--- src/rtl/arb_pkg.sv ---
// Shared definitions for the way arbiter: FSM encoding, width helper and
// default parameter values.
package arb_pkg;

    localparam int unsigned QOS_WIDTH_DEF    = 2;
    localparam int unsigned STARVE_LIMIT_DEF = 4;

    typedef enum logic {
        IDLE  = 1'b0,
        GRANT = 1'b1
    } arb_state_e;

    // Index width for n items, never narrower than one bit.
    function automatic int unsigned clog2_min1(input int unsigned n);
        int unsigned w;
        w = 0;
        for (int unsigned i = 0; i < 32; i++) begin
            if ((longint'(1) << i) < longint'(n)) begin
                w = i + 1;
            end
        end
        return (w == 0) ? 1 : w;
    endfunction

endpackage

--- src/rtl/way_arbiter_if.sv ---
// Requester/slave handshake bundle between the upstream requesters and the
// way arbiter.
interface way_arbiter_if
    import arb_pkg::*;
#(
    parameter int unsigned REQ_NUM   = 3,
    parameter int unsigned QOS_WIDTH = QOS_WIDTH_DEF
);
    localparam int unsigned ID_W = clog2_min1(REQ_NUM);

    logic [REQ_NUM-1:0]           req;
    logic [REQ_NUM*QOS_WIDTH-1:0] req_qos;
    logic                         done;
    logic [REQ_NUM-1:0]           gnt;
    logic [ID_W-1:0]              gnt_id;
    logic                         busy;

    modport master (
        output req, req_qos, done,
        input  gnt, gnt_id, busy
    );

    modport slave (
        input  req, req_qos, done,
        output gnt, gnt_id, busy
    );

endinterface

--- src/rtl/way_arbiter_rr_pick.sv ---
// Round-robin search: first set bit of cand starting after ptr, wrapping.
module rr_pick
    import arb_pkg::*;
#(
    parameter int unsigned REQ_NUM = 3,
    localparam int unsigned ID_W   = clog2_min1(REQ_NUM)
) (
    input  logic [REQ_NUM-1:0] cand,
    input  logic [ID_W-1:0]    ptr,
    output logic [REQ_NUM-1:0] onehot_c,
    output logic [ID_W-1:0]    idx_c
);

    always_comb begin
        logic found;
        found    = 1'b0;
        onehot_c = '0;
        idx_c    = '0;
        for (int unsigned k = 1; k <= REQ_NUM; k++) begin
            int unsigned j;
            j = (int'(ptr) + k) % REQ_NUM;
            if (!found && cand[j]) begin
                found       = 1'b1;
                onehot_c[j] = 1'b1;
                idx_c       = ID_W'(j);
            end
        end
    end

endmodule

--- src/rtl/way_arbiter.sv ---
// Grants one downstream slave port to one of REQ_NUM requesters, round-robin
// or QoS-priority, with an age-based anti-starvation override.
module way_arbiter
    import arb_pkg::*;
#(
    parameter int unsigned REQ_NUM      = 3,
    parameter int unsigned QOS_WIDTH    = QOS_WIDTH_DEF,
    parameter int unsigned STARVE_LIMIT = STARVE_LIMIT_DEF,
    parameter int unsigned AGE_WIDTH    = 4
) (
    input  logic               pclk,
    input  logic               rst_b,
    input  logic [REQ_NUM-1:0] way_en,
    input  logic               qos_en,
    way_arbiter_if.slave       bus
);

    localparam int unsigned          ID_W    = clog2_min1(REQ_NUM);
    localparam logic [AGE_WIDTH-1:0] AGE_MAX = AGE_WIDTH'(STARVE_LIMIT);
    localparam logic [ID_W-1:0]      PTR_RST = ID_W'(REQ_NUM - 1);

    arb_state_e           state;
    logic [ID_W-1:0]      ptr;
    logic [AGE_WIDTH-1:0] age [REQ_NUM];

    logic [REQ_NUM-1:0]   elig;
    logic [REQ_NUM-1:0]   starved;
    logic [REQ_NUM-1:0]   qos_max;
    logic [REQ_NUM-1:0]   cand;
    logic [REQ_NUM-1:0]   pick_oh;
    logic [ID_W-1:0]      pick_idx;
    logic [QOS_WIDTH-1:0] top_qos;

    assign elig = bus.req & way_en;

    // Candidate set: starved requesters first, then highest QoS or all eligible.
    always_comb begin
        starved = '0;
        qos_max = '0;
        top_qos = '0;
        cand    = elig;
        for (int unsigned i = 0; i < REQ_NUM; i++) begin
            if (elig[i] && (age[i] == AGE_MAX)) begin
                starved[i] = 1'b1;
            end
            if (elig[i] && (bus.req_qos[i*QOS_WIDTH +: QOS_WIDTH] > top_qos)) begin
                top_qos = bus.req_qos[i*QOS_WIDTH +: QOS_WIDTH];
            end
        end
        for (int unsigned i = 0; i < REQ_NUM; i++) begin
            if (elig[i] && (bus.req_qos[i*QOS_WIDTH +: QOS_WIDTH] == top_qos)) begin
                qos_max[i] = 1'b1;
            end
        end
        if (|starved) begin
            cand = starved;
        end else if (qos_en) begin
            cand = qos_max;
        end
    end

    rr_pick #(
        .REQ_NUM (REQ_NUM)
    ) u_rr_pick (
        .cand     (cand),
        .ptr      (ptr),
        .onehot_c (pick_oh),
        .idx_c    (pick_idx)
    );

    // Grant FSM with registered outputs; ages move only on arbitration edges.
    always_ff @(posedge pclk or negedge rst_b) begin
        if (!rst_b) begin
            state      <= IDLE;
            ptr        <= PTR_RST;
            bus.gnt    <= '0;
            bus.gnt_id <= '0;
            bus.busy   <= 1'b0;
            for (int unsigned i = 0; i < REQ_NUM; i++) begin
                age[i] <= '0;
            end
        end else begin
            case (state)
                IDLE: begin
                    if (|elig) begin
                        bus.gnt    <= pick_oh;
                        bus.gnt_id <= pick_idx;
                        bus.busy   <= 1'b1;
                        ptr        <= pick_idx;
                        state      <= GRANT;
                    end
                end
                GRANT: begin
                    if (bus.done) begin
                        bus.gnt  <= '0;
                        bus.busy <= 1'b0;
                        state    <= IDLE;
                    end
                end
                default: state <= IDLE;
            endcase

            for (int unsigned i = 0; i < REQ_NUM; i++) begin
                if (!elig[i]) begin
                    age[i] <= '0;
                end else if (state == IDLE) begin
                    if (pick_oh[i]) begin
                        age[i] <= '0;
                    end else if (age[i] != AGE_MAX) begin
                        age[i] <= age[i] + AGE_WIDTH'(1);
                    end
                end
            end
        end
    end

    // A held grant is always a single requester matching gnt_id.
    assert property (@(posedge pclk) disable iff (!rst_b)
        bus.busy |-> ($onehot(bus.gnt) && bus.gnt[bus.gnt_id]));

    assert property (@(posedge pclk) disable iff (!rst_b)
        !bus.busy |-> (bus.gnt == '0));

endmodule

--- src/flat_wrapper.sv ---
// flat-port wrapper written by rule: the top's interface ports become plain ports
module way_arbiter_flat import arb_pkg::*;
#(
    parameter int unsigned REQ_NUM      = 3,
    parameter int unsigned QOS_WIDTH    = QOS_WIDTH_DEF,
    parameter int unsigned STARVE_LIMIT = STARVE_LIMIT_DEF,
    parameter int unsigned AGE_WIDTH    = 4
)
  (pclk, rst_b, way_en, qos_en, bus_req, bus_req_qos, bus_done, bus_gnt, bus_gnt_id, bus_busy);
  way_arbiter_if #(.REQ_NUM(REQ_NUM), .QOS_WIDTH(QOS_WIDTH)) bus_i ();
  input  logic pclk;
  input  logic rst_b;
  input  logic [REQ_NUM-1:0] way_en;
  input  logic qos_en;
  input wire logic [$bits(bus_i.req)-1:0] bus_req;
  input wire logic [$bits(bus_i.req_qos)-1:0] bus_req_qos;
  input wire logic [$bits(bus_i.done)-1:0] bus_done;
  output wire logic [$bits(bus_i.gnt)-1:0] bus_gnt;
  output wire logic [$bits(bus_i.gnt_id)-1:0] bus_gnt_id;
  output wire logic [$bits(bus_i.busy)-1:0] bus_busy;
  assign bus_i.req = bus_req;
  assign bus_i.req_qos = bus_req_qos;
  assign bus_i.done = bus_done;
  assign bus_gnt = bus_i.gnt;
  assign bus_gnt_id = bus_i.gnt_id;
  assign bus_busy = bus_i.busy;
  way_arbiter #(.REQ_NUM(REQ_NUM), .QOS_WIDTH(QOS_WIDTH), .STARVE_LIMIT(STARVE_LIMIT), .AGE_WIDTH(AGE_WIDTH)) u_core (.pclk(pclk), .rst_b(rst_b), .way_en(way_en), .qos_en(qos_en), .bus(bus_i));
endmodule
--- config.mk ---
export PLATFORM = ihp-sg13g2
export DESIGN_NAME = way_arbiter_flat
export DESIGN_NICKNAME = d
export VERILOG_FILES = /design/src/rtl/arb_pkg.sv /design/src/rtl/way_arbiter_if.sv /design/src/rtl/way_arbiter_rr_pick.sv /design/src/rtl/way_arbiter.sv /design/src/flat_wrapper.sv
export SDC_FILE = /design/constraint.sdc
export NUM_CORES = 1
export LEC_CHECK = 0
export CAP_MARGIN = 20
export CORE_UTILIZATION = 62
export CTS_CLUSTER_SIZE = 8
export DETAILED_ROUTE_END_ITERATION = 10
export DONT_BUFFER_PORTS = 1
export GPL_TIMING_DRIVEN = 0
export MAX_ROUTING_LAYER = Metal4
export PLACE_DENSITY = 0.89
export SYNTH_ARGS = -nofsm -noshare
export SYNTH_HDL_FRONTEND = slang
export SYNTH_SLANG_ARGS = --single-unit
--- constraint.sdc ---
create_clock -name pclk -period 2.3 [get_ports pclk]
set_clock_uncertainty 0.2 [all_clocks]
set_input_delay 0.23 -clock pclk [delete_from_list [all_inputs] [get_ports pclk]]
set_output_delay 0.23 -clock pclk [all_outputs]
set_load 0.01 [all_outputs]
After elaboration in Yosys (flattened, before gate mapping):

Cells that the tools add are included.

* memories: 0
* logic and storage cells: 122
* latch bits: 0
* RAM bits: 0
* input port bits: 16
* flip-flop bits (word level): 21
* ROM bits: 0

* muxes and demuxes: 52
* reduce and logical (&&, ||, !) cells: 23
* $mul: 0
* shift-type cells: 0
* magnitude comparators: 9
* equal/unequal tests: 17
* div/mod/pow operators: 3
* $add $sub $neg: 6
* bitwise gates (word level): 4

Operators by type and width (number)
* >= comparator 32 x 1 -> 1 bit (second input constant): 3
* < comparator 32 x 3 -> 1 bit (second input constant): 3
* modulo 32 x 2 -> 32 bit (second input constant): 3
* two-way mux 4 bit: 12
* two-way mux 3 bit: 7
* two-way mux 1 bit: 18
* logical AND 1 bit: 14
* adder 4 x 1 -> 4 bit (second input constant): 3
* equality test 4 x 3 -> 1 bit (second input constant): 3
* two-way mux 2 bit: 6
* != test 4 x 3 -> 1 bit (second input constant): 3
* AND reduction 2 bit: 5
* != test 3 bit (second input constant): 3
* != test 2 bit (second input constant): 4
* adder 2 x 2 -> 3 bit (second input constant): 2
* binary-select mux 1 bit (select 2 bit): 3
* demux 1 bit (select 2 bit): 3
* equality test 2 bit: 3
* bitwise OR 3 bit: 2
* case mux 3 bit (2 select lines): 1
* OR reduction 3 bit: 2
* > comparator 2 bit: 2
* case mux 1 bit (2 select lines): 2
* adder 2 x 1 -> 3 bit (second input constant): 1
* other kinds (5): 6

Logic depth before layout (Yosys ltp):

Gate-level depths: netlist of the first run.

* word-level depth: 26
* depth in mapped cells: 9
* gate-level depth less buffers: 8

Hierarchy:

A second synthesis of the first run with hierarchy kept.

* cells, all modules: 181
* area, all modules: 2485.5 um^2

By module, submodules not included
* way_arbiter: times used 1, area an instance 2356.7 um^2, cells an instance 166, sequential area each 979.8 um^2
* rr_pick: times used 1, area an instance 128.8 um^2, cells an instance 15, sequential area each 0.0 um^2

Worst setup path after synthesis of the first run:

No wires, ideal clock.

* path type: input to register
* from: in way_en[2]
* to: reg u_core.age[2] (netlist name)
* arrival time: 1.581 ns
* stages: 8
* setup time: 0.128 ns
* slack: 0.391 ns
* path through: nand2_2 > nor4_2 > nor3_1 > a221oi_1 > nand3b_1 > nand4_1 > nand2b_2 > o21ai_1

* cells in the longest elaborated chain, start to end: 20
* elaborated cells on any way between the ends: 40

Ends and longest elaborated chain
* from (decl): line flat_wrapper.sv:13 `input logic [REQ_NUM-1:0] way_en;`
* AND 3 bit (*): line way_arbiter.sv:34 `assign elig = bus.req & way_en;`
* logical AND 1 bit: line way_arbiter.sv:46 `if (elig[i] && (bus.req_qos[i*QOS_WIDTH +: QOS_WIDTH] > top_qos)) begin`
* two-way mux 2 bit: line way_arbiter.sv:46
* equality test 2 bit: line way_arbiter.sv:51 `if (elig[i] && (bus.req_qos[i*QOS_WIDTH +: QOS_WIDTH] == top_qos)) begin`
* logical AND 1 bit: line way_arbiter.sv:51
* two-way mux 1 bit: line way_arbiter.sv:51
* two-way mux 3 bit: line way_arbiter.sv:57 `end else if (qos_en) begin`
* two-way mux 3 bit: line way_arbiter.sv:55 `if (|starved) begin`
* [... 4 more ...]
* logical AND 1 bit: line way_arbiter_rr_pick.sv:22 `if (!found && cand[j]) begin`
* two-way mux 1 bit: line way_arbiter_rr_pick.sv:22
* zero test 1 bit: line way_arbiter_rr_pick.sv:22
* logical AND 1 bit: line way_arbiter_rr_pick.sv:22
* two-way mux 3 bit: line way_arbiter_rr_pick.sv:22
* two-way mux 4 bit: line way_arbiter.sv:107 `if (pick_oh[i]) begin`
* two-way mux 4 bit: line way_arbiter.sv:106 `end else if (state == IDLE) begin`
* two-way mux 4 bit: line way_arbiter.sv:104 `if (!elig[i]) begin`
* to (signal, indexed assignment): line way_arbiter.sv:110 `age[i] <= age[i] + AGE_WIDTH'(1);`
* to (decl): line way_arbiter.sv:24 `logic [AGE_WIDTH-1:0] age [REQ_NUM];`

Mark *: on every way between the ends. The rest lies on a longest branch, timed or not. The select of a mux whose other input is x is not followed.
A chain may end at the register's enable or synchronous reset.

Worst setup path after layout of the first run:

* from: reg u_core.age[1] (netlist name)
* to: reg u_core.age[2] (netlist name)

* cells in the longest elaborated chain, start to end: 17
* elaborated cells on any way between the ends: 30

Ends and longest elaborated chain
* equality test 4 x 3 -> 1 bit: line way_arbiter.sv:43 `if (elig[i] && (age[i] == AGE_MAX)) begin`
* logical AND 1 bit: line way_arbiter.sv:43
* two-way mux 1 bit: line way_arbiter.sv:43
* OR reduction 3 bit: line way_arbiter.sv:55
* two-way mux 3 bit: line way_arbiter.sv:55
* binary-select mux 1 bit (select 2 bit): line way_arbiter_rr_pick.sv:22
* two-way mux 1 bit (not written as such): line way_arbiter_rr_pick.sv:22
* two-way mux 1 bit: line way_arbiter_rr_pick.sv:22
* zero test 1 bit: line way_arbiter_rr_pick.sv:22
* logical AND 1 bit: line way_arbiter_rr_pick.sv:22
* two-way mux 1 bit: line way_arbiter_rr_pick.sv:22
* zero test 1 bit: line way_arbiter_rr_pick.sv:22
* logical AND 1 bit: line way_arbiter_rr_pick.sv:22
* two-way mux 3 bit: line way_arbiter_rr_pick.sv:22
* two-way mux 4 bit: line way_arbiter.sv:107
* two-way mux 4 bit: line way_arbiter.sv:106
* two-way mux 4 bit: line way_arbiter.sv:104

Several ways; a longest one is shown, not always the timed one. The select of a mux whose other input is x is not followed.

==> flow_summary_export.csv, run 1 <==
group,metric,value,unit
clock_tree,htreeDepth,2,
route,dr.pass1.iters,4,
global_route,grt_pass1_vias,1247,
global_route,grt_first_pass_wirelength,7620,um
worst_setup_path,crit_slowest_cell,"a221oi_1",
timing,drv_fanout,0,
final_layout,mostFrequentLayoutCell,"dfrbpq_1",
floorplan,row_count,16,
floorplan,start_util,0.657,
final_layout,fin_area,2610,sq um
global_route,grtUsageTotal,0.0993,
final_layout,layout.nets,211,
power,ir_drop,2.59,mV
placement,dp_hpwl,3540,um
logic_synthesis,ys.flop_type,"dfrbpq_1",
worst_hold_path,hold_end,"u_core.state$_DFF_PN0_",
status,status,"finished, final reports clean",
clock_tree,clk_path_buf_depth,2,
global_route,antenna_found_initial,0,
route,wl_per_cell,24.4,um
worst_setup_path,r2r-end,"u_core.age[2]$_DFFE_PN0P_",
timing,fin_crit,2.19,ns
route,vias,1404,
route,drtIter0Drc,137,
placement,io_buffers,0,
clock_tree,root_buffer,"buf_2",
worst_setup_path,crit_fanout,8,
timing,fin_crit_sh,0.951,
worst_setup_path,endpoint_kind,"register",
floorplan,num_io_pins,22,
timing,setup_slack,0.114,ns
logic_synthesis,synth.avg_cell_area,13.8,sq um
final_layout,insertedDiodeCount,0,
placement,dp.cells,183,
clock_tree,cts_resized,0,
placement,place.gp.congestion,0.540,
final_layout,fin_cells,193,
clock_tree,cts_tree,"built",
logic_synthesis,ys_ff_latch,20,
logic_synthesis,syn-num-nets,197,
timing,worst_pin_slew,0.458,ns
logic_synthesis,netlist_area,2500,sq um
worst_hold_path,min-delay-start,"bus_done",
floorplan,die_h,98.5,um
route,drtAntennaViolNets,0,
worst_setup_path,cp.arrival,2.04,ns
clock_tree,numCtsBuffers,5,
timing,max_slew_margin,0.817,
worst_setup_path,r2r_cells,8,
job,cap_viol_max_count,0,
timing,fmax,457,MHz
worst_hold_path,hp-class,"in2reg",
final_layout,syn_to_final_growth,4.58,%
worst_setup_path,critical_path_required,2.16,ns
final_layout,final_cell_mix,"dfrbpq_1, nand2_1, nor3_1, o21ai_1",
placement,post_dp_cell_area,2510,sq um
route,viasPerCell,7.27,
logic_synthesis,synth.distinct_cells,29,
worst_setup_path,r2r_slack,0.11,ns
global_route,grt_overflow,0,
worst_setup_path,start_kind,"register",
clock_tree,clkSinkCount,20,
floorplan,taps,0,
final_layout,utilization,0.687,
placement,dp_slack,0.115,ns
worst_setup_path,timing.rr.start,"u_core.age[1]$_DFFE_PN0P_",
global_route,grt_max_degree,21,
final_layout,layout-drive-gt1-share,0.0622,
clock_tree,cts.clk_slew.worst_paths,0.06,ns
clock_tree,clock_latency,0.20,ns
worst_setup_path,path_class,"reg2reg",
logic_synthesis,yosysWarningCount,1,
timing,finalMaxSlewViolations,0,
logic_synthesis,seq_area_frac_synth,0.392,
worst_hold_path,worst_hold_path.num_cells,2,
worst_setup_path,cp_slowest_stage_delay,0.41,ns
power,power.density,291,nW/um^2
worst_setup_path,worstPathCellList,"nor4_2 -> buf_1 -> nor3_1 -> a221oi_1 -> nand3b_1 -> nand4_1 -> nand2b_2 -> o21ai_1",
route,route.detailed.drc,0,
timing,hold_slack,0.0447,ns
logic_synthesis,synthCells,181,
power,p_total,762,uW
power,leakage,88.4,nW
route,wl,4700,um
floorplan,dieArea,9700,sq um
timing,rsz0062_at_grt,"false",
timing,setup_tns,0,ns
floorplan,die_x,98.5,um
timing,hold_viol_final,0,
floorplan,core_area,3800,sq um
timing,report.final.setup_viol,0,
routing by layer:
metal | wire (um) | track usage
Metal4 | 307 | 0.00104
Metal3 | 1890 | 0.0940
Metal2 | 2500 | 0.205
Metal5 | 0 | -
Yosys cell counts, types with 7 or more instances:
cell type	n	area, sq um
nor3_1	15	136
nand2b_1	12	109
nand2_1	18	131
dfrbpq_1	20	980
nor2_1	7	50.8
and2_1	9	81.6
a21oi_1	11	99.8
a21o_1	8	102
inv_1	12	65.3
a22oi_1	9	97.6
o21ai_1	15	136
nand3_1	11	99.8
cell families after synthesis:
family	Yosys count	synth area share
AO/OA/AOI/OAI	48	0.203
flip-flops	20	0.392
buffers and inverters	16	0.0414
AND/OR/NAND/NOR	97	0.363
critical path, delay by kind of cell, from the launching register on:
family	cells	cell delay [ns]
AND/OR/NAND/NOR	5	0.90
AO/OA/AOI/OAI	2	0.52
flip-flops	1	0.25
buffers and inverters	1	0.19
timing repair:
| item | CTS | global route |
|---|---|---|
| endpoints found under the hold margin | 21 | 0 |
| setup buffers | 0 | 0 |
| hold buffers | 2 | 0 |
registers in the layout, indices dropped and copies added, names as in the netlist:
signal	flops
u_core.ptr	2
u_core.bus.gnt_id	1
u_core.bus.busy	1
u_core.age	12
u_core.state	1
u_core.bus.gnt	3
final cells by class:
class	instances	area, sq um
Buffer	4	38.1
Multi-Input combinational cell	145	1420
Timing Repair Buffer	7	68.9
Inverter	12	65.3
Sequential cell	20	980
Clock buffer	5	45.4
Fill cell	174	1190
power by group:
part	internal, mW	switching (mW)	total (mW)
combinational	0.0450	0.0642	0.109
sequential	0.510	0.0259	0.535
clock	0.0434	0.0735	0.117
worst max path at each step:
stage                                 to  cells past startpoint                       from  slack, ns
3_3_place_gp   u_core.age[3]$_DFFE_PN0P_                      8                  way_en[2]       0.15
3_5_place_dp   u_core.age[2]$_DFFE_PN0P_                      9                  way_en[0]       0.12
4_1_cts        u_core.age[2]$_DFFE_PN0P_                      9  u_core.age[0]$_DFFE_PN0P_       0.15
6_report       u_core.age[2]$_DFFE_PN0P_                      8  u_core.age[1]$_DFFE_PN0P_       0.11
5_1_grt        u_core.age[2]$_DFFE_PN0P_                      9  u_core.age[2]$_DFFE_PN0P_      0.007
2_1_floorplan  u_core.age[2]$_DFFE_PN0P_                      8                  way_en[2]       0.39
Power figures use the tool's default switching activity.
==> run 2, diff against run 1 <==
PLACE_DENSITY = 0.83   (was 0.89)
SLEW_MARGIN = 20   (was default)
==> run 2 against run 1 <==
Register-to-register slack improved by 0.13 ns; die area did not move; worst setup slack gained 0.13 ns; total power hardly changed; sequential share of layout area down 0.23 points; non-clock buffer count grew 2; global-route usage increased by 0.11 points; cell area rose by 0.63%; fmax up 6.2%; first-iteration DRC count increased by 50%; clock power is essentially flat.
==> flow_summary_export.csv, run 2 (synthesis results as in run 1) <==
group,metric,value,unit
final_layout,multiInputGateArea,1420,sq um
floorplan,die_h,98.5,um
clock_tree,numCtsBuffers,5,
timing,finalMaxSlewViolations,0,
worst_setup_path,timing.rr.start,"u_core.age[10]$_DFFE_PN0P_",
final_layout,layout.nets,213,
route,viasPerCell,7.07,
route,drtIter0Drc,206,
clock_tree,cts.clk_slew.worst_paths,0.06,ns
final_layout,utilization,0.691,
power,leakage,84.3,nW
timing,fin_crit,2.06,ns
floorplan,core_area,3800,sq um
worst_hold_path,worst_hold_path.num_cells,2,
global_route,grtUsageTotal,0.100,
timing,hold_viol_final,0,
floorplan,taps,0,
placement,io_buffers,0,
placement,place.gp.congestion,0.670,
global_route,grt_overflow,0,
route,wl_per_cell,24.0,um
worst_setup_path,endpoint_kind,"register",
final_layout,insertedDiodeCount,0,
timing,rsz0062_at_grt,"false",
final_layout,final_cell_mix,"dfrbpq_1, nand2_1, nor3_1, o21ai_1",
worst_setup_path,r2r-end,"u_core.age[1]$_DFFE_PN0P_",
final_layout,regMostFlops,"u_core.age",
final_layout,register_area,980,sq um
route,drtAntennaViolNets,0,
final_layout,syn_to_final_growth,5.23,%
final_layout,fillers,190,
floorplan,dieArea,9700,sq um
worst_setup_path,crit_fanout,6,
worst_setup_path,cp.arrival,1.93,ns
floorplan,num_io_pins,22,
clock_tree,clkSinkCount,20,
clock_tree,cts_resized,0,
job,cap_viol_max_count,0,
timing,drv_fanout,0,
timing,worst_pin_slew,0.411,ns
route,route.detailed.drc,0,
global_route,grt_pass1_vias,1330,
timing,fmax,486,MHz
worst_setup_path,r2r_cells,8,
timing,max_slew_margin,0.836,
final_layout,top_regs,"u_core.age x12, u_core.bus.gnt x3, u_core.ptr x2",
global_route,grt_first_pass_wirelength,7700,um
timing,setup_tns,0,ns
clock_tree,cts_tree,"built",
floorplan,start_util,0.657,
final_layout,mostFrequentLayoutCell,"dfrbpq_1",
timing,fin_crit_sh,0.895,
power,power.density,290,nW/um^2
clock_tree,clock_latency,0.19,ns
floorplan,row_count,16,
global_route,grt_max_degree,21,
clock_tree,root_buffer,"buf_2",
worst_setup_path,start_kind,"register",
worst_setup_path,r2r_slack,0.24,ns
worst_hold_path,hold_end,"u_core.state$_DFF_PN0_",
power,p_total,762,uW
status,status,"finished, final reports clean",
route,dr.pass1.iters,4,
route,wl,4680,um
worst_setup_path,critical_path_required,2.17,ns
worst_hold_path,hp-class,"in2reg",
power,ir_drop,2.68,mV
global_route,antenna_found_initial,0,
placement,dp_hpwl,3540,um
floorplan,die_x,98.5,um
worst_hold_path,min-delay-start,"bus_done",
worst_setup_path,path_class,"reg2reg",
clock_tree,htreeDepth,2,
final_layout,largest_reg_flops,12,
timing,report.final.setup_viol,0,
clock_tree,clk_path_buf_depth,2,
route,vias,1378,
final_layout,layout-drive-gt1-share,0.0667,
run 2: final cells by class:
| class | instances | share of cell area |
|---|---|---|
| plain buffers | 4 | 0.0145 |
| inverters | 12 | 0.0248 |
| multi-input cells | 145 | 0.538 |
| clock buffers | 5 | 0.0173 |
| repair buffers | 9 | 0.0324 |
| flip-flops and latches | 20 | 0.373 |
run 2: worst max-delay path, stage by stage (launching register included):
cell and delay (ns):
dfrbpq_1 0.23, nand2b_1 0.07, nor4_1 0.33, nor3_1 0.13, a21oi_1 0.23, a21o_1 0.17, nand4_1 0.26, nand2b_2 0.21
o21ai_1 0.11
run 2: where the power goes:
group	switching [mW]	internal, mW	total, mW
Combinational	0.0639	0.0461	0.110
Clock	0.0725	0.0433	0.116
Sequential	0.0260	0.510	0.536
Total	0.162	0.599	0.762
run 2: what timing repair did:
action                                 in CTS  in global routing
setup endpoints to repair                   0                  4
hold buffers                                2                  0
endpoints found under the hold margin      21                  0
setup buffers                               0                  2
run 2: stage by stage:
step	instance area, sq um	instances	hold slack, ns	setup slack, ns
2_1_floorplan	2500	181	0.0843	0.391
3_3_place_gp	2500	181	0.102	0.107
3_5_place_dp	2510	183	0.107	0.0862
4_1_cts	2590	190	0.0135	0.126
5_1_grt	2630	195	0.0197	0.0771
6_report	2630	195	0.0192	0.242
run 2: worst max-delay path by stage:
stage	startpoint	endpoint	slack (ns)	cells after the start
after floorplan	way_en[2]	u_core.age[2]$_DFFE_PN0P_	0.39	8
after global placement	way_en[2]	u_core.age[2]$_DFFE_PN0P_	0.11	8
after detailed placement	way_en[2]	u_core.age[2]$_DFFE_PN0P_	0.09	9
after CTS	u_core.age[0]$_DFFE_PN0P_	u_core.age[2]$_DFFE_PN0P_	0.13	9
after global routing	u_core.age[10]$_DFFE_PN0P_	u_core.age[1]$_DFFE_PN0P_	0.08	8
final	u_core.age[10]$_DFFE_PN0P_	u_core.age[1]$_DFFE_PN0P_	0.24	8
run 2: layer usage:
layer / wire length (um) / GRT usage / vias up
Metal1: - / - / 699
Metal4: 211 / 0 / 0
Metal2: 2290 / 0.182 / 636
Metal3: 2180 / 0.115 / 43
Metal5: 0 / - / -
==> run 3, diff against run 2 <==
ABC_AREA = 1   (was default)
CORE_UTILIZATION = 63   (was 62)
PLACE_DENSITY = 0.84   (was 0.83)
REMOVE_ABC_BUFFERS = 1   (was default)
==> run 3 against run 2 <==
Combinational power increased by 83%; critical endpoint unchanged; via count decreased by 0.80%; highest routed layer unchanged; routed wire length decreased by 6.2%; sequential cell count unchanged.
==> flow_summary_export.csv, run 3 <==
group,metric,value,unit
clock_tree,numCtsBuffers,5,
logic_synthesis,synth.most_common_cell,"nand2_1",
worst_setup_path,path_class,"reg2reg",
logic_synthesis,synthTopCellsByArea,"dfrbpq_1, nand2_1, nor2_1",
final_layout,insertedDiodeCount,0,
timing,fmax,516,MHz
global_route,grt_overflow,0,
logic_synthesis,yosysTopAreaCellShare,0.358,
clock_tree,cts_tree,"built",
route,wl,4390,um
worst_setup_path,start_kind,"register",
route,route.detailed.drc,0,
clock_tree,cts_setup_buffers,0,
status,status,"finished, final reports clean",
logic_synthesis,yosysWarningCount,1,
timing,max_slew_margin,0.896,
timing,worst_pin_slew,0.262,ns
final_layout,top_regs,"u_core.age x12, u_core.bus.gnt x3, u_core.ptr x2",
floorplan,die_x,101,um
clock_tree,clkSinkCount,20,
global_route,grtUsageTotal,0.0891,
route,drtIter0Drc,90,
floorplan,dieArea,10200,sq um
logic_synthesis,ys.flop_type,"dfrbpq_1",
final_layout,final_cell_mix,"nand2_1, nor2_1, inv_1",
route,drtAntennaViolNets,0,
route,viasPerCell,5.58,
placement,dp_hpwl,3450,um
placement,place.gp.congestion,0.569,
worst_setup_path,cp.arrival,1.82,ns
floorplan,num_io_pins,22,
global_route,grt_first_pass_wirelength,7520,um
floorplan,taps,0,
final_layout,fin_cells,245,
timing,hold_viol_final,0,
logic_synthesis,synth.distinct_cells,21,
worst_setup_path,crit_top_cell,"nand2_1",
global_route,antenna_found_initial,0,
global_route,grt_max_degree,21,
route,dr.pass1.iters,4,
timing,rsz0062_at_grt,"false",
global_route,grt_pass1_vias,1380,
worst_setup_path,worstPathCellList,"inv_1 -> nor2_1 -> and3_1 -> inv_1 -> nand3_1 -> nor2_1 -> nand2_1 -> nand2_1 -> nand2_1 -> nand3_1 -> nor2_2 -> nand2_1 -> nor2b_1 -> nor3_1 -> nor2b_2 -> nand2_1 -> nand2_1",
timing,setup_tns,0,ns
final_layout,syn_to_final_growth,3.38,%
worst_setup_path,crit_fanout,4,
placement,io_buffers,0,
floorplan,core_area,4190,sq um
logic_synthesis,synth.avg_cell_area,11.6,sq um
placement,dp.cells,235,
floorplan,row_count,17,
power,ir_drop,3.49,mV
clock_tree,clk_path_buf_depth,2,
final_layout,regMostFlops,"u_core.age",
worst_setup_path,crit_slowest_cell,"dfrbpq_1",
logic_synthesis,netlist_area,2740,sq um
logic_synthesis,seq_area_frac_synth,0.358,
logic_synthesis,synthCells,236,
clock_tree,htreeDepth,2,
route,vias,1367,
timing,drv_fanout,0,
clock_tree,clock_latency,0.19,ns
worst_setup_path,critical_path_required,2.18,ns
final_layout,layout.nets,263,
logic_synthesis,ys_ff_latch,20,
final_layout,layout-drive-gt1-share,0.102,
clock_tree,root_buffer,"buf_2",
worst_setup_path,cp_slowest_stage_delay,0.20,ns
worst_setup_path,endpoint_kind,"register",
logic_synthesis,yosys.area.top_type,"dfrbpq_1",
timing,fin_crit_sh,0.843,
timing,fin_crit,1.94,ns
final_layout,largest_reg_flops,12,
route,wl_per_cell,17.9,um
logic_synthesis,synth_common_cells,"nand2_1, nor2_1, inv_1, dfrbpq_1, nand3_1",
timing,finalMaxSlewViolations,0,
worst_hold_path,hp-class,"in2reg",
floorplan,die_h,101,um
power,power.density,318,nW/um^2
job,cap_viol_max_count,0,
power,leakage,93.9,nW
timing,report.final.setup_viol,0,
floorplan,start_util,0.652,
final_layout,mostFrequentLayoutCell,"nand2_1",
clock_tree,cts.clk_slew.worst_paths,0.06,ns
-- run 3: through the flow --
step | utilization | setup slack [ns] | total power, mW | hold WS (ns) | cell area, sq um
2_1_floorplan | - | 0.494 | 0.741 | 0.0714 | 2730
3_3_place_gp | 0.651 | 0.278 | 0.782 | 0.0836 | 2730
3_5_place_dp | 0.651 | 0.243 | 0.783 | 0.0852 | 2730
4_1_cts | 0.669 | 0.374 | 0.903 | 0.0778 | 2810
5_1_grt | 0.674 | 0.105 | 0.953 | 0.0663 | 2830
6_report | 0.674 | 0.361 | 0.898 | 0.0812 | 2830
-- run 3: final cells by class --
class	count	area [sq um]
clock buffer	5	45.4
fill	233	1370
inverter	31	176
multi-input combinational	184	1570
sequential	20	980
timing repair buffer	5	54.4
-- run 3: layer usage --
metal	up-vias	GRT usage	wire, um	share of wire
Metal1	759	-	-	-
Metal2	582	0.180	2580	0.59
Metal3	26	0.0878	1740	0.40
Metal4	0	0	75	0.017
Metal5	-	-	0	0
-- run 3: cells by family after synthesis --
kind of cell,count (synthesis),synth area share
AND/OR/NAND/NOR,164,0.491
buffers and inverters,32,0.0670
XOR/XNOR,8,0.0424
AO/OA/AOI/OAI,12,0.0411
flip-flops,20,0.358
-- run 3: power breakdown --
group	internal (mW)	switching [mW]	total (mW)
Sequential	0.546	0.0360	0.582
Clock	0.0433	0.0711	0.114
Combinational	0.0715	0.130	0.201
Total	0.661	0.237	0.898
-- run 3: worst paths after layout --
kind,start,end,slack (ns),cells after the start
max,u_core.age[10]$_DFFE_PN0P_,u_core.age[1]$_DFFE_PN0P_,0.36,17
min,bus_done,u_core.bus.gnt[1]$_DFFE_PN0P_,0.08,2
max reg2reg,u_core.age[10]$_DFFE_PN0P_,u_core.age[1]$_DFFE_PN0P_,0.36,17
min reg2reg,u_core.age[6]$_DFFE_PN0P_,u_core.age[6]$_DFFE_PN0P_,0.10,2
max in group asynchronous,rst_b,u_core.bus.gnt_id[1]$_DFFE_PN0P_,1.07,3
min in group asynchronous,rst_b,u_core.age[9]$_DFFE_PN0P_,0.55,2
-- run 3: worst max-delay path, delay by kind of cell, from the launching register on --
family / cells / cell delay (ns)
flip-flops: 1 / 0.20
AND/OR/NAND/NOR: 15 / 1.30
buffers and inverters: 2 / 0.13
-- run 3: timing repair --
action | in CTS | in global routing
hold buffers | 2 | 0
endpoints found under the hold margin | 21 | 0
gates resized for setup | 0 | 0
